**src/rtl/frame_load_sequencer.sv**
```systemverilog
// Run sequencer: loads NUM_RAMS memories from length-prefixed UART frames, runs the processor,
// then streams the result region back over UART Tx. Optional trailing checksum: FRAME_CHECKSUM_EN.
module frame_load_sequencer #(
    parameter int ADDR_W   = 18,
    parameter int DATA_W   = 8,
    parameter int NUM_RAMS = 2,
    parameter int SEL_W    = 1,
    parameter int RD_LAT   = 1
) (
    input  logic              clk,
    input  logic              reset,
    input  logic              start,
    input  logic              abort,
    input  logic              rx_dv,
    input  logic [DATA_W-1:0] rx_byte,
    output logic              mem_wen,
    output logic [SEL_W-1:0]  mem_sel,
    output logic [ADDR_W-1:0] mem_addr,
    output logic [DATA_W-1:0] mem_din,
    input  logic [DATA_W-1:0] mem_dout,
    output logic              proc_start_n,
    input  logic              proc_done,
    input  logic [ADDR_W-1:0] proc_tx_last,
    output logic              tx_dv,
    output logic [DATA_W-1:0] tx_byte,
    input  logic              tx_done,
    output logic [1:0]        mode,
    output logic [3:0]        state,
    output logic              load_done,
    output logic              tx_fin,
    output logic              err
);
    localparam int HDR_BYTES = (ADDR_W + DATA_W - 1) / DATA_W;
    localparam int HDR_W     = HDR_BYTES * DATA_W;
    localparam int HCNT_W    = $clog2(HDR_BYTES + 1);
    localparam int RCNT_W    = $clog2(RD_LAT + 1);

    typedef enum logic [3:0] {
        S_IDLE = 4'd0,
        S_HDR  = 4'd1,
        S_LOAD = 4'd2,
        S_CHK  = 4'd3,
        S_PROC = 4'd4,
        S_RD   = 4'd5,
        S_WAIT = 4'd6,
        S_DONE = 4'd7
    } state_t;

    state_t             cur_state, state_nxt;
    logic [SEL_W-1:0]   ram_idx, ram_idx_nxt;
    logic [ADDR_W-1:0]  addr, addr_nxt;
    logic [HDR_W-1:0]   len_sr, len_sr_nxt;
    logic [HCNT_W-1:0]  hdr_cnt, hdr_cnt_nxt;
    logic [ADDR_W-1:0]  tx_len, tx_len_nxt;
    logic [RCNT_W-1:0]  rd_cnt, rd_cnt_nxt;
    logic               mem_wen_nxt;
    logic [SEL_W-1:0]   mem_sel_nxt;
    logic [ADDR_W-1:0]  mem_addr_nxt;
    logic [DATA_W-1:0]  mem_din_nxt;
    logic               tx_dv_nxt;
    logic [DATA_W-1:0]  tx_byte_nxt;
    logic               load_done_nxt, tx_fin_nxt;
    logic               frame_end;
    logic [ADDR_W-1:0]  len;

    // Header bytes arrive LSB first, so each new byte enters at the top and slides down.
    assign len = len_sr[ADDR_W-1:0];

`ifdef FRAME_CHECKSUM_EN
    logic               err_q, err_nxt;
    logic [DATA_W-1:0]  csum, csum_nxt;
    assign err = err_q;
`else
    assign err = 1'b0;
`endif

    assign state        = cur_state;
    assign proc_start_n = (cur_state != S_PROC);

    always_comb begin
        case (cur_state)
            S_HDR, S_LOAD, S_CHK: mode = 2'd1;
            S_PROC:               mode = 2'd2;
            S_RD, S_WAIT:         mode = 2'd3;
            default:              mode = 2'd0;
        endcase
    end

    always_comb begin
        state_nxt     = cur_state;
        ram_idx_nxt   = ram_idx;
        addr_nxt      = addr;
        len_sr_nxt    = len_sr;
        hdr_cnt_nxt   = hdr_cnt;
        tx_len_nxt    = tx_len;
        rd_cnt_nxt    = rd_cnt;
        mem_wen_nxt   = 1'b0;
        mem_sel_nxt   = mem_sel;
        mem_addr_nxt  = mem_addr;
        mem_din_nxt   = mem_din;
        tx_dv_nxt     = 1'b0;
        tx_byte_nxt   = tx_byte;
        load_done_nxt = load_done;
        tx_fin_nxt    = tx_fin;
        frame_end     = 1'b0;
`ifdef FRAME_CHECKSUM_EN
        err_nxt       = err_q;
        csum_nxt      = csum;
`endif
        case (cur_state)
            S_IDLE, S_DONE: begin
                if (start) begin
                    state_nxt     = S_HDR;
                    ram_idx_nxt   = '0;
                    hdr_cnt_nxt   = '0;
                    len_sr_nxt    = '0;
                    load_done_nxt = 1'b0;
                    tx_fin_nxt    = 1'b0;
`ifdef FRAME_CHECKSUM_EN
                    err_nxt       = 1'b0;
`endif
                end
            end
            S_HDR: begin
                if (rx_dv) begin
                    len_sr_nxt = (len_sr >> DATA_W) | (HDR_W'(rx_byte) << (HDR_W - DATA_W));
                    if (hdr_cnt == HCNT_W'(HDR_BYTES - 1)) begin
                        hdr_cnt_nxt = '0;
                        addr_nxt    = '0;
                        state_nxt   = S_LOAD;
`ifdef FRAME_CHECKSUM_EN
                        csum_nxt    = '0;
`endif
                    end else begin
                        hdr_cnt_nxt = hdr_cnt + 1'b1;
                    end
                end
            end
            S_LOAD: begin
                if (rx_dv) begin
                    mem_wen_nxt  = 1'b1;
                    mem_sel_nxt  = ram_idx;
                    mem_addr_nxt = addr;
                    mem_din_nxt  = rx_byte;
`ifdef FRAME_CHECKSUM_EN
                    csum_nxt     = csum + rx_byte;
`endif
                    if (addr == len) begin
`ifdef FRAME_CHECKSUM_EN
                        state_nxt = S_CHK;
`else
                        frame_end = 1'b1;
`endif
                    end else begin
                        addr_nxt = addr + 1'b1;
                    end
                end
            end
`ifdef FRAME_CHECKSUM_EN
            S_CHK: begin
                if (rx_dv) begin
                    if (rx_byte == csum) begin
                        frame_end = 1'b1;
                    end else begin
                        err_nxt   = 1'b1;
                        state_nxt = S_IDLE;
                    end
                end
            end
`endif
            S_PROC: begin
                if (proc_done) begin
                    tx_len_nxt   = proc_tx_last;
                    addr_nxt     = '0;
                    mem_sel_nxt  = '0;
                    mem_addr_nxt = '0;
                    rd_cnt_nxt   = '0;
                    state_nxt    = S_RD;
                end
            end
            S_RD: begin
                // mem_addr was set on entry, so after RD_LAT further cycles mem_dout is settled.
                if (rd_cnt == RCNT_W'(RD_LAT)) begin
                    tx_byte_nxt = mem_dout;
                    tx_dv_nxt   = 1'b1;
                    state_nxt   = S_WAIT;
                end else begin
                    rd_cnt_nxt = rd_cnt + 1'b1;
                end
            end
            S_WAIT: begin
                if (tx_done) begin
                    if (addr == tx_len) begin
                        tx_fin_nxt = 1'b1;
                        state_nxt  = S_DONE;
                    end else begin
                        addr_nxt     = addr + 1'b1;
                        mem_addr_nxt = addr + 1'b1;
                        rd_cnt_nxt   = '0;
                        state_nxt    = S_RD;
                    end
                end
            end
            default: state_nxt = S_IDLE;
        endcase

        if (frame_end) begin
            if (ram_idx == SEL_W'(NUM_RAMS - 1)) begin
                load_done_nxt = 1'b1;
                state_nxt     = S_PROC;
            end else begin
                ram_idx_nxt = ram_idx + 1'b1;
                hdr_cnt_nxt = '0;
                state_nxt   = S_HDR;
            end
        end

        // Abort discards everything in flight, including a byte arriving this cycle; err survives.
        if (abort) begin
            state_nxt     = S_IDLE;
            ram_idx_nxt   = '0;
            addr_nxt      = '0;
            len_sr_nxt    = '0;
            hdr_cnt_nxt   = '0;
            tx_len_nxt    = '0;
            rd_cnt_nxt    = '0;
            mem_wen_nxt   = 1'b0;
            mem_sel_nxt   = '0;
            mem_addr_nxt  = '0;
            mem_din_nxt   = '0;
            tx_dv_nxt     = 1'b0;
            tx_byte_nxt   = '0;
            load_done_nxt = 1'b0;
            tx_fin_nxt    = 1'b0;
`ifdef FRAME_CHECKSUM_EN
            csum_nxt      = '0;
`endif
        end
    end

    always_ff @(posedge clk or negedge reset) begin
        if (!reset) begin
            cur_state <= S_IDLE;
            ram_idx   <= '0;
            addr      <= '0;
            len_sr    <= '0;
            hdr_cnt   <= '0;
            tx_len    <= '0;
            rd_cnt    <= '0;
            mem_wen   <= 1'b0;
            mem_sel   <= '0;
            mem_addr  <= '0;
            mem_din   <= '0;
            tx_dv     <= 1'b0;
            tx_byte   <= '0;
            load_done <= 1'b0;
            tx_fin    <= 1'b0;
`ifdef FRAME_CHECKSUM_EN
            err_q     <= 1'b0;
            csum      <= '0;
`endif
        end else begin
            cur_state <= state_nxt;
            ram_idx   <= ram_idx_nxt;
            addr      <= addr_nxt;
            len_sr    <= len_sr_nxt;
            hdr_cnt   <= hdr_cnt_nxt;
            tx_len    <= tx_len_nxt;
            rd_cnt    <= rd_cnt_nxt;
            mem_wen   <= mem_wen_nxt;
            mem_sel   <= mem_sel_nxt;
            mem_addr  <= mem_addr_nxt;
            mem_din   <= mem_din_nxt;
            tx_dv     <= tx_dv_nxt;
            tx_byte   <= tx_byte_nxt;
            load_done <= load_done_nxt;
            tx_fin    <= tx_fin_nxt;
`ifdef FRAME_CHECKSUM_EN
            err_q     <= err_nxt;
            csum      <= csum_nxt;
`endif
        end
    end
endmodule

```
**config.mk**
```make
export PLATFORM = asap7
export DESIGN_NAME = frame_load_sequencer
export DESIGN_NICKNAME = d
export VERILOG_FILES = /design/src/rtl/frame_load_sequencer.sv
export SDC_FILE = /design/constraint.sdc
export NUM_CORES = 1
export LEC_CHECK = 0
export BUFFER_PORTS_ARGS = -buffer_cell BUFx2_ASAP7_75t_R
export CAP_MARGIN = 10
export CORE_MARGIN = 1.2
export CORE_UTILIZATION = 35
export CORNER = TC
export CTS_CLUSTER_DIAMETER = 15
export DETAILED_ROUTE_END_ITERATION = 8
export PLACE_DENSITY = 0.61
export REMOVE_ABC_BUFFERS = 1
export SKIP_CTS_REPAIR_TIMING = 1
export SLEW_MARGIN = 0
export SYNTH_ARGS = -nofsm -noshare
export SYNTH_HDL_FRONTEND = slang
export SYNTH_SLANG_ARGS = --single-unit
export TNS_END_PERCENT = 100
```
**constraint.sdc**
```tcl
# times in ps, capacitances in fF
create_clock -name clk -period 450 [get_ports clk]
set_input_delay 90 -clock clk [delete_from_list [all_inputs] [get_ports clk]]
set_output_delay 90 -clock clk [all_outputs]
set_load 1 [all_outputs]
```
==> Flow_metrics.wiki, run 1 <==
{| class="wikitable"
! Metric !! Value
|-
| Outcome || complete, no violations
|-
| Clk sinks || ~110
|-
| Final-report max-slew violation count || 0
|-
| Register share of total power || 0.330
|-
| Internal Dissipation || 355.3 uW
|-
| Number of optimization iterations in the first detailed-route pass || 4
|-
| Average cell area after synthesis || 0.1381 um2
|-
| Summed area of non-filler cells in the final layout || 107.8 um2
|-
| Startpoint of the worst register-to-register path || addr[2]
|-
| Insertion delay of the later-clocked pin in the worst-skew pair || 70 ps
|-
| Headroom to the max-slew limit || 0.4365
|-
| Largest clock skew in the final design || about 5.7 ps
|-
| Critical path launch point type || flip-flop
|-
| Height of the die || around 19 um
|-
| Combinational family with the most area after synthesis || simple AND/OR/NAND/NOR gates
|-
| Syn. warnings || 1
|-
| Number of vias after detailed routing || 6950
|-
| Initial core utilization || 0.3544
|-
| Synthesized-area fraction occupied by ao, oa, aoi and oai cells || 0.2012
|-
| Post-detail-place hpwl || 1652 um
|-
| Number of nets in the layout || 889
|-
| Worst R2R End || mem_addr[17]
|-
| Number of diodes || 0
|-
| Number of library cell types mapped by synthesis || 40
|-
| Number of cells in the finished layout apart from fillers || ~970
|-
| Cell count of the worst reg-to-reg path || 7
|-
| Count of antenna-violating nets left after detailed routing || 0
|-
| Share of the clock period used by the worst path || 0.9133
|-
| Area of the mapped netlist || 93.63 um2
|-
| Global-route wire length before repair || 3428 um
|-
| Class of the worst hold path || input pin to async pin
|-
| Sw Share || 0.4595
|-
| Routability cong. || 0.5687
|-
| Num ports || a little under 90
|-
| Die span in x || 18.76 um
|-
| Via count of the first global-routing pass || roughly 6400
|-
| Clock input transition at the sequential cells of the worst setup and hold paths || 34 ps
|-
| Unrepaired setup endpoints after global routing || false
|-
| # port buffers || 85
|-
| Sequential cell area fraction in the yosys report || 0.4291
|-
| Number of DRC violations after detailed-routing iteration 0 || 184
|-
| Clock tree from TritonCTS || done
|-
| Critical Path Fanout Max || 11
|-
| Total detailed-routing wirelength || 2236 um
|-
| DIE AREA || 351.8 um2
|-
| Post-Synthesis Cells || 678
|-
| Switching power || 302.1 uW
|-
| Inserted Clock Buffers || 9
|-
| Count of max-cap constraint violations || 0
|-
| Least-Margin Pin Slew || 180.3 ps
|-
| Pin count of the biggest net entering global routing || 63
|-
| CTS root buf || BUFx4_ASAP7_75t_R
|-
| Kind of end point of the critical path || output port
|-
| Number of synthesized register bits || 106
|-
| Number of buffers on the longest clock path || 2
|-
| Maximum resistive drop on vdd || 2.004 mV
|-
| Wire length per cell || 2.298 um
|-
| Final number of hold-violating endpoints || 0
|-
| Cell Pwr Density || 6098 nW/um2
|-
| Std-Cell Core Area || approximately 260 um2
|-
| H-tree Lvls || 3
|-
| Xor and xnor fraction of the mapped netlist area || 0.06509
|-
| Synth-to-Final Area Change || 15.14%
|-
| Post-Place Cell Area || between 100 and 150 um2
|-
| Layout cell share with drive strength beyond 1 || 0.2649
|-
| R2R Setup Slk || roughly 56 ps
|-
| Routed vias/inst || 7.143
|-
| Clock share of power || 0.233
|-
| Placed Cells || 957
|-
| Fraction of the mapped netlist area in simple logic gates || 0.2136
|-
| Critical path required time || 360 ps
|-
| Post-route minimum period || around 400 ps
|-
| Global-route total usage across every layer || 0.07742
|-
| Overflow after GRT || 0
|-
| Residual DRC || 0
|-
| Critical path arrival || 321 ps
|-
| Comb pwr share || 0.437
|-
| Crit path kind || flip-flop to output port
|-
| CP startpoint || state[0]
|-
| Cell Rows || 60
|-
| Final setup violating endpoints || 0
|-
| Fmax || 2433 MHz
|-
| Leak Pwr || 0.07969 uW
|-
| Adder-cell share of the synthesized area || 0
|-
| Worst slack on hold paths || 24.74 ps
|}
-- power by group through the flow --
| stage | clock network [uW] | registers [uW] | logic (uW) |
|---|---|---|---|
| finish | 153 | 217 | 287 |
| global route | 163 | 218 | 301 |
| CTS | 157 | 217 | 287 |
| detailed placement | 0 | 223 | 286 |
| global placement | 0 | 223 | 285 |
| floorplan | 0 | 227 | 203 |
-- worst max-delay path: stages (launching register included) --
cell and delay, ps:
DFFASRHQNx1_ASAP7_75t_R 100, INVx1_ASAP7_75t_R 46, BUFx3_ASAP7_75t_R 39, AO21x1_ASAP7_75t_R 29, INVx1_ASAP7_75t_R 16, BUFx2_ASAP7_75t_R 22
-- per-layer routing --
layer,track usage,wire length (um),vias to the layer above,part of all wire
M7,0,0,-,0
M2,0.1789,875,3936,0.39
M3,0.1578,1107,381,0.50
M5,0.01932,62,0,0.028
M4,0.02191,191,59,0.085
M1,-,-,2574,-
M6,0,0,0,0
-- cells in the final DEF, fill, tap and decap left out, types with 25 or more instances in the layout --
| cell type | netlist | final |
|---|---|---|
| AND2x2_ASAP7_75t_R | 25 | 25 |
| OAI21x1_ASAP7_75t_R | 26 | 26 |
| TIEHIx1_ASAP7_75t_R | 1 | 106 |
| DFFASRHQNx1_ASAP7_75t_R | 106 | 106 |
| INVx1_ASAP7_75t_R | 96 | 96 |
| BUFx2_ASAP7_75t_R | 43 | 84 |
| AO21x1_ASAP7_75t_R | 57 | 57 |
| XNOR2x2_ASAP7_75t_R | 26 | 26 |
| OR3x1_ASAP7_75t_R | 48 | 48 |
| AND3x1_ASAP7_75t_R | 46 | 46 |
-- worst max-delay path by stage --
| stage | end | slack, ps | cells past startpoint |
|---|---|---|---|
| 4_1_cts | mode[1] | 38 | 5 |
| 6_report | mode[1] | 39 | 5 |
| 5_1_grt | mode[1] | 26 | 5 |
| 3_5_place_dp | addr[9] | 47 | 7 |
| 2_1_floorplan | mem_addr[12] | -90 | 6 |
| 3_3_place_gp | addr[9] | 51 | 7 |
-- synthesized netlist by cell type (all sizes together) --
cell | number | area, um2
AND2 | 25 | 2.187
AND3 | 46 | 4.024
AND4 | 20 | 2.041
AND5 | 5 | 0.5832
AO21 | 57 | 4.986
AO211 | 1 | 0.2333
AO22 | 11 | 1.443
AO221 | 5 | 0.7290
AO32 | 15 | 1.750
AO33 | 1 | 0.1458
AOI21 | 8 | 0.9331
AOI211 | 1 | 0.1750
AOI22 | 2 | 0.2916
BUF | 53 | 4.228
DFFASRHQN | 106 | 40.18
INV | 96 | 4.199
NAND2 | 16 | 1.400
NAND3 | 4 | 0.6415
NOR2 | 19 | 1.662
NOR3 | 2 | 0.3208
OA21 | 22 | 2.245
OA211 | 9 | 1.050
OA22 | 1 | 0.1458
OA31 | 1 | 0.2187
OAI21 | 26 | 3.033
OAI22 | 10 | 1.458
OR2 | 5 | 0.4957
OR3 | 48 | 4.199
OR4 | 17 | 1.750
OR5 | 6 | 0.6998
TIEHI | 1 | 0.04374
TIELO | 1 | 0.04374
XNOR2 | 26 | 4.170
XOR2 | 12 | 1.925
-- flip-flops by register name, summed over array words and instances (netlist names) --
signal,flops
load_done,1
len_sr,24
tx_dv,1
mem_wen,1
rd_cnt,1
mem_din,8
state,3
addr,18
tx_len,18
ram_idx,1
tx_fin,1
hdr_cnt,2
tx_byte,8
mem_addr,18
mem_sel,1
-- stage by stage --
stage               total power (uW)  setup TNS (ps)  setup WS (ps)    util
floorplan                      430.2           -1930         -89.85       -
global placement               507.8               0          50.87  0.4001
finish                         657.4               0          39.02  0.4081
global route                   682.6               0          26.45  0.4081
detailed placement             509.0               0          47.34  0.4001
CTS                            660.3               0          37.55  0.4081
-- kinds of logic after synthesis --
| family | Yosys count |
|---|---|
| AO/OA/AOI/OAI | 170 |
| XOR/XNOR | 38 |
| buffers and inverters | 149 |
| flip-flops | 106 |
| other | 2 |
| AND/OR/NAND/NOR | 213 |
-- layout make-up --
cell class | count | area, um2
multi-input cells | 421 | 44.94
repair buffers | 106 | 8.165
inverters | 96 | 4.199
flip-flops and latches | 106 | 40.18
clock buffers | 9 | 0.9185
tie cells | 108 | 4.724
fillers | 1370 | 156.4
well taps | 120 | 3.499
clock inverters | 7 | 1.181
Note: power is estimated with default switching activity, not from simulation.
==> inputs of run 2 (changes only) <==
- ABC_AREA: unset -> 1
- clock period: 450 -> 414 ps (I/O delays scaled with it)
==> run 2 against run 1 <==
  * Worst setup slack worse by 20 ps
  * Via count down 3.5%
  * Flip-flop and latch count stayed put
  * Non-clock buffer count up 8
  * Cell count up 8.7%
  * Sequential power increased by 22%
  * Final area grew 8.0%
  * Global-route usage down 1.1 points
  * Critical endpoint is now mem_addr[12]
  * Largest cell class unchanged
  * Largest power group unchanged
==> Flow_metrics.wiki, run 2 <==
{| class="wikitable"
! Metric !! Value
|-
| Endpoint of the worst setup timing path || mem_addr[12]
|-
| Adder-cell share of the synthesized area || 0
|-
| Most common cell after layout, fill and taps aside || INVx1_ASAP7_75t_R
|-
| Multi-input gate area in the final layout || 52.20 um2
|-
| M2 Usage GRT || 0.1608
|-
| Initial core utilization || 0.3585
|-
| Synth-to-Final Area Change || 14.10%
|-
| Clk sinks || 106
|-
| Number of library cell types mapped by synthesis || 35
|-
| Via count of the first global-routing pass || between 6000 and 7000
|-
| Fmax || 2529 MHz
|-
| Fraction of M4 tracks used by global routing || 0.02192
|-
| Class of the worst hold path || input pin to async pin
|-
| Final-report max-slew violation count || 0
|-
| CP startpoint || state[0]
|-
| Critical Path Fanout Max || 17
|-
| Critical path launch point type || flip-flop
|-
| Clock input transition at the sequential cells of the worst setup and hold paths || 32 ps
|-
| Number of cells in the finished layout apart from fillers || around 1100
|-
| Leak Pwr || 0.08576 uW
|-
| Largest stage delay on the critical path || 97 ps
|-
| Synthesized-area fraction occupied by ao, oa, aoi and oai cells || 0.1482
|-
| Fraction of the mapped netlist area in simple logic gates || 0.2908
|-
| Die span in x || 19.48 um
|-
| Worst R2R End || mem_addr[12]
|-
| Critical path required time || 465 ps
|-
| Total detailed-routing wirelength || 2065 um
|-
| Number of buffers on the longest clock path || 2
|-
| Residual DRC || 0
|-
| # port buffers || 85
|-
| Count of antenna-violating nets left after detailed routing || 0
|-
| Headroom to the max-slew limit || 0.5114
|-
| Util after Layout || 0.4091
|-
| Layout cell share with drive strength beyond 1 || 0.2548
|-
| Insertion delay of the later-clocked pin in the worst-skew pair || approximately 70 ps
|-
| Num ports || between 80 and 90
|-
| Routability cong. || 0.5516
|-
| Number of nets in the layout || 971
|-
| Placed Cells || 1043
|-
| Combinational family with the most area after synthesis || simple AND/OR/NAND/NOR gates
|-
| Ordered list of cells on the worst path || INVx11 > NOR2x2 > NAND2x2 > NOR2x1 > NAND2x2 > NAND2x2 > INVx2 > OAI21x1 > NOR2x2 > NAND2x1 > NAND2x2
|-
| Number of synthesized register bits || 106
|-
| Startpoint of the worst register-to-register path || state[0]
|-
| Routed vias/inst || 6.339
|-
| Crit-path most repeated cell || NAND2x2_ASAP7_75t_R
|-
| Synth cell count leaders || 108 x INVx1_ASAP7_75t_R, 106 x DFFASRHQNx1_ASAP7_75t_R, 96 x NAND2x1_ASAP7_75t_R
|-
| Crit-path slowest cell || DFFASRHQNx1_ASAP7_75t_R
|-
| Number of diodes || 0
|-
| Xor and xnor fraction of the mapped netlist area || 0.07227
|-
| Cell Rows || slightly above 60
|-
| Synth Flop Type || DFFASRHQNx1_ASAP7_75t_R
|-
| Global-route total usage across every layer || 0.06676
|-
| R2R Setup Slk || 19 ps
|-
| Wire length per cell || 1.952 um
|-
| CTS root buf || BUFx4_ASAP7_75t_R
|-
| Final number of hold-violating endpoints || 0
|-
| Global-route wire length before repair || 3274 um
|-
| Outcome || complete, no violations
|-
| Largest cells by area after synthesis || DFFASRHQNx1_ASAP7_75t_R 39%, NAND2x1_ASAP7_75t_R 8.2%, XOR2x2_ASAP7_75t_R 4.9%
|-
| H-tree Lvls || 3
|-
| Largest clock skew in the final design || around 6.0 ps
|-
| M3 usage in global routing || 0.1277
|-
| Cell count of the worst reg-to-reg path || 11
|-
| Sequential cell area fraction in the yosys report || 0.3936
|-
| Post-Synthesis Cells || 746
|-
| Clock tree from TritonCTS || done
|-
| Inserted Clock Buffers || 9
|-
| Largest register FFs || 24
|-
| Global route hottest layer || M2
|-
| Number of optimization iterations in the first detailed-route pass || 6
|-
| DIE AREA || 379.4 um2
|-
| Count of max-cap constraint violations || 0
|-
| Fill cell instance count of the final layout || 1518
|-
| Register area || about 40 um2
|-
| Pin count of the biggest net entering global routing || 74
|-
| Average cell area after synthesis || 0.1368 um2
|-
| Number of DRC violations after detailed-routing iteration 0 || 93
|-
| Unrepaired setup endpoints after global routing || false
|-
| Leading cell types in the layout, fill and taps excluded || 108 x INVx1_ASAP7_75t_R, 106 x DFFASRHQNx1_ASAP7_75t_R, 106 x TIEHIx1_ASAP7_75t_R, 96 x NAND2x1_ASAP7_75t_R, 86 x BUFx2_ASAP7_75t_R
|-
| Area of the mapped netlist || 102.1 um2
|-
| Kind of end point of the critical path || flip-flop
|-
| Count leader, synth || INVx1_ASAP7_75t_R
|-
| Maximum resistive drop on vdd || between 3 and 4 mV
|-
| Least-Margin Pin Slew || around 160 ps
|-
| Syn. warnings || 1
|-
| Top reg by flops || len_sr
|-
| Fraction of synthesis flops using an asynchronous set or reset pin || 1.000
|-
| Cell type with the highest aggregate area in the netlist || DFFASRHQNx1_ASAP7_75t_R
|-
| Share of the clock period used by the worst path || 0.9551
|-
| Share of the synthesized area in the top cell type || 0.3936
|-
| Height of the die || approximately 19 um
|-
| Post-detail-place hpwl || 1558 um
|-
| Post-route minimum period || just under 400 ps
|-
| Critical path arrival || about 450 ps
|-
| Cell Pwr Density || 7320 nW/um2
|-
| Final setup violating endpoints || 0
|-
| Overflow after GRT || 0
|-
| Crit path kind || flip-flop to flip-flop
|-
| Number of vias after detailed routing || between 6000 and 7000
|-
| Std-Cell Core Area || ~280 um2
|}
-- run 2: cell types whose count changed in the layout (fill, tap and decap cells not counted), moves of 9 or more --
cell / delta
AND3x1_ASAP7_75t_R: -9
AND4x1_ASAP7_75t_R: -20
INVx1_ASAP7_75t_R: +12
NAND2x1_ASAP7_75t_R: +80
NAND2x2_ASAP7_75t_R: +25
NAND3x1_ASAP7_75t_R: +25
NOR2x1_ASAP7_75t_R: +29
OA21x2_ASAP7_75t_R: -16
OR3x1_ASAP7_75t_R: -20
OR4x1_ASAP7_75t_R: -15
XNOR2x2_ASAP7_75t_R: -11
XOR2x2_ASAP7_75t_R: +19
-- run 2: power breakdown --
part,internal [uW],switching [uW],total (uW)
combinational,150,277,427
clock,58.6,103,162
sequential,232,31.7,264
total,441,412,853
-- run 2: kinds of logic after synthesis --
group | after synthesis
flops | 106
other cells | 2
compound gates | 139
buf+inv | 160
xor+xnor | 46
simple gates | 293
-- run 2: worst min-delay path by stage --
stage,to,slack [ps]
2_1_floorplan,len_sr[18],54
3_3_place_gp,len_sr[20],56
3_5_place_dp,len_sr[20],56
4_1_cts,tx_len[7],21
5_1_grt,tx_len[7],19
6_report,tx_len[8],18
-- run 2: layout make-up --
class                   instances  share of cell area
multi-input cells             478              0.4481
clock inverters                 3            0.002503
well taps                     124             0.03104
repair buffers                114             0.07761
inverters                     113             0.04431
clock buffers                  12             0.01089
flip-flops and latches        106              0.3450
tie cells                     108             0.04056
-- run 2: stage by stage --
| stage | power [uW] | hold slack [ps] | setup TNS, ps | setup WS, ps | area (um2) |
|---|---|---|---|---|---|
| 3_3_place_gp | 698.7 | 56.27 | 0 | 6.579 | 114.9 |
| 5_1_grt | 891.1 | 19.35 | 0 | 1.467 | 116.5 |
| 2_1_floorplan | 595.5 | 54.35 | -6105 | -145.8 | 102.3 |
| 6_report | 852.6 | 17.99 | 0 | 18.60 | 116.5 |
| 3_5_place_dp | 700.9 | 56.35 | 0 | 1.385 | 114.9 |
| 4_1_cts | 860.9 | 21.26 | 0 | 20.65 | 116.5 |
-- run 2: per-layer routing --
| metal | routed length, um | up-vias | part of all wire |
|---|---|---|---|
| M1 | - | 2619 | - |
| M2 | 869 | 3741 | 0.42 |
| M3 | 981 | 293 | 0.48 |
| M4 | 156 | 54 | 0.076 |
| M5 | 57 | 0 | 0.028 |
| M6 | 0 | 0 | 0 |
| M7 | 0 | - | 0 |
-- run 2: worst max-delay path: cells and delay by family (launching register included) --
kind                   cells  cell delay (ps)
DFF                        1               97
and+or+nand+nor            8              222
AOI/OAI and AO/OA          1               17
buffers and inverters      2               29
==> inputs of run 3 (changes only) <==
==> constraint.sdc (replaced) <==
# times in ps, capacitances in fF
create_clock -name clk -period 414 [get_ports clk]
set_input_delay 0 -clock clk [delete_from_list [all_inputs] [get_ports clk]]
set_output_delay 0 -clock clk [all_outputs]
set_load 1 [all_outputs]
==> run 3 against run 2 <==
  * Flip-flop and latch count did not move
  * Final area is 9.5% higher
  * Register-to-register slack better by 13 ps
  * Critical path depth is 1 lower
  * Routed wire length increased by 5.9%
  * Power up 4.9%
  * Core utilization rose by 3.9 points
  * Critical path type unchanged
  * Critical endpoint is now addr[17]
==> Flow_metrics.wiki, run 3 (synthesis gave the netlist of run 2 again) <==
{| class="wikitable"
! Metric !! Value
|-
| Clk sinks || 106
|-
| Number of diodes || 0
|-
| Internal Dissipation || 461.0 uW
|-
| Buf/Inv on CP || 1
|-
| Number of nets in the layout || ~1100
|-
| Wire length per cell || 1.823 um
|-
| Clock share of power || 0.196
|-
| Overflow after GRT || 0
|-
| Insertion delay of the later-clocked pin in the worst-skew pair || 71 ps
|-
| Clock tree from TritonCTS || done
|-
| Final setup violating endpoints || 0
|-
| Crit-path most repeated cell || NAND2x1_ASAP7_75t_R
|-
| Critical path launch point type || flip-flop
|-
| Die span in x || 19.48 um
|-
| Class of the worst hold path || input pin to flip-flop
|-
| Post-Place Cell Area || 115.7 um2
|-
| Maximum resistive drop on vdd || about 3.8 mV
|-
| Inserted Clock Buffers || 9
|-
| Outcome || complete, no violations
|-
| Count of antenna-violating nets left after detailed routing || 0
|-
| Number of vias after detailed routing || 7286
|-
| Global-route total usage across every layer || 0.06775
|-
| Initial core utilization || 0.3585
|-
| Leading cell types in the layout, fill and taps excluded || 218 x BUFx2_ASAP7_75t_R, 108 x INVx1_ASAP7_75t_R, 106 x DFFASRHQNx1_ASAP7_75t_R, 106 x TIEHIx1_ASAP7_75t_R, 96 x NAND2x1_ASAP7_75t_R
|-
| Final-report max-slew violation count || 0
|-
| Fill cell instance count of the final layout || about 1500
|-
| CTS root buf || BUFx4_ASAP7_75t_R
|-
| Cell count of the worst reg-to-reg path || 10
|-
| Ordered list of cells on the worst path || NOR2x1 > NAND2x1 > NOR2x1 > NAND2x1 > INVx1 > NAND3x1 > NAND2x1 > AOI21x1 > NAND3x1 > NAND2x1
|-
| Via count of the first global-routing pass || 6177
|-
| Synth-to-Final Area Change || 24.88%
|-
| Critical Path Fanout Max || 6
|-
| Largest clock skew in the final design || 5.909 ps
|-
| Comb pwr share || 0.507
|-
| Kind of end point of the critical path || flip-flop
|-
| Crit-path slowest cell || DFFASRHQNx1_ASAP7_75t_R
|-
| Util after Layout || 0.4477
|-
| Routability cong. || 0.5462
|-
| Post-detail-place hpwl || 1604 um
|-
| Height of the die || 19.48 um
|-
| Number of DRC violations after detailed-routing iteration 0 || 169
|-
| Summed area of non-filler cells in the final layout || 127.5 um2
|-
| Switching power || 433.3 uW
|-
| Residual DRC || 0
|-
| Final number of hold-violating endpoints || 0
|-
| Sw Share || 0.4844
|-
| Most common cell after layout, fill and taps aside || BUFx2_ASAP7_75t_R
|-
| Crit path setup slack, layout || 31.90 ps
|-
| Cell Rows || between 60 and 70
|-
| Hold Path Stages || 5
|-
| H-tree Lvls || 3
|-
| Cell Pwr Density || around 7000 nW/um2
|-
| # port buffers || 85
|-
| Number of optimization iterations in the first detailed-route pass || 3
|-
| Fmax || 2617 MHz
|-
| Count of max-cap constraint violations || 0
|-
| Register share of total power || 0.298
|-
| Leak Pwr || 0.09889 uW
|-
| Largest stage delay on the critical path || between 80 and 90 ps
|-
| Std-Cell Core Area || about 280 um2
|-
| Layout cell share with drive strength beyond 1 || 0.3532
|-
| Clock input transition at the sequential cells of the worst setup and hold paths || 34 ps
|-
| R2R Setup Slk || 32 ps
|-
| Top reg by flops || len_sr
|-
| Headroom to the max-slew limit || 0.4385
|-
| Routed vias/inst || 6.072
|-
| Critical path required time || between 400 and 500 ps
|-
| Worst path top cell family by delay || simple AND/OR/NAND/NOR gates
|-
| Critical path arrival || 435 ps
|-
| Share of the clock period used by the worst path || 0.9229
|-
| Total detailed-routing wirelength || 2187 um
|-
| Number of buffers on the longest clock path || 2
|-
| Post-route minimum period || approximately 380 ps
|-
| Number of cells on the critical path || 10
|-
| Least-Margin Pin Slew || 179.7 ps
|-
| Worst slack on hold paths || about 3.0 ps
|-
| Worst setup timing slack at the placement stage || 35.39 ps
|-
| Largest register FFs || 24
|-
| Unrepaired setup endpoints after global routing || false
|-
| Num ports || 88
|-
| Global-route wire length before repair || 3319 um
|-
| Crit path kind || flip-flop to flip-flop
|-
| DIE AREA || about 380 um2
|-
| Pin count of the biggest net entering global routing || 73
|}
## run 3: cell types whose count changed in the layout (fill, tap and decap cells not counted)
cell | before | now
INVx6_ASAP7_75t_R | 1 | 2
INVx8_ASAP7_75t_R | 0 | 1
BUFx2_ASAP7_75t_R | 86 | 218
BUFx8_ASAP7_75t_R | 0 | 1
INVx4_ASAP7_75t_R | 0 | 1
CKINVDCx6p67_ASAP7_75t_R | 0 | 1
BUFx3_ASAP7_75t_R | 26 | 30
BUFx10_ASAP7_75t_R | 2 | 1
BUFx6f_ASAP7_75t_R | 3 | 6
INVx3_ASAP7_75t_R | 2 | 1
## run 3: power groups by stage
| stage | Clock [uW] | Sequential [uW] | Combinational, uW |
|---|---|---|---|
| floorplan | 0 | 271 | 324 |
| global placement | 0 | 274 | 434 |
| detailed placement | 0 | 274 | 435 |
| CTS | 178 | 267 | 436 |
| global route | 187 | 269 | 478 |
| finish | 175 | 266 | 453 |
## run 3: path summary, 6_finish.rpt
path | start | endpoint
max in group asynchronous | reset | state[1]
min in group asynchronous | reset | tx_len[12]
setup reg to reg | addr[0] | addr[17]
hold / removal | abort | mem_addr[16]
setup / recovery | addr[0] | addr[17]
hold reg to reg | len_sr[23] | len_sr[23]
## run 3: routing by layer
metal	vias up	wire, um	share of wire	global-route usage
M1	2902	-	-	-
M2	4018	939	0.43	0.1681
M3	305	1041	0.48	0.1273
M4	61	153	0.070	0.02019
M5	0	53	0.024	0.01628
M6	0	0	0	0
M7	-	0	0	0
## run 3: cell type report
type / instances / area (um2) / share of cell area
multi-input combinational: 478 / 52.20 / 0.4094
inverter: 113 / 5.161 / 0.04048
sequential: 106 / 40.18 / 0.3152
clock buffer: 10 / 1.094 / 0.008577
timing repair buffer: 255 / 19.60 / 0.1537
clock inverter: 6 / 0.9185 / 0.007205
tap: 124 / 3.616 / 0.02836
tie: 108 / 4.724 / 0.03705
## run 3: worst register-to-register path, stage delays in order (launching register included)
cell and delay [ps]:
DFFASRHQNx1_ASAP7_75t_R 87, NOR2x1_ASAP7_75t_R 39, NAND2x1_ASAP7_75t_R 36, NOR2x1_ASAP7_75t_R 39
NAND2x1_ASAP7_75t_R 44, INVx1_ASAP7_75t_R 26, NAND3x1_ASAP7_75t_R 30, NAND2x1_ASAP7_75t_R 21
AOI21x1_ASAP7_75t_R 18, NAND3x1_ASAP7_75t_R 13, NAND2x1_ASAP7_75t_R 12
## run 3: per-stage QoR
stage	setup TNS [ps]	power [uW]	std cells
floorplan	-4308	595.5	805
global placement	0	707.8	1050
detailed placement	0	709.0	1050
CTS	0	881.3	1066
global route	0	934.4	1200
finish	0	894.4	1200
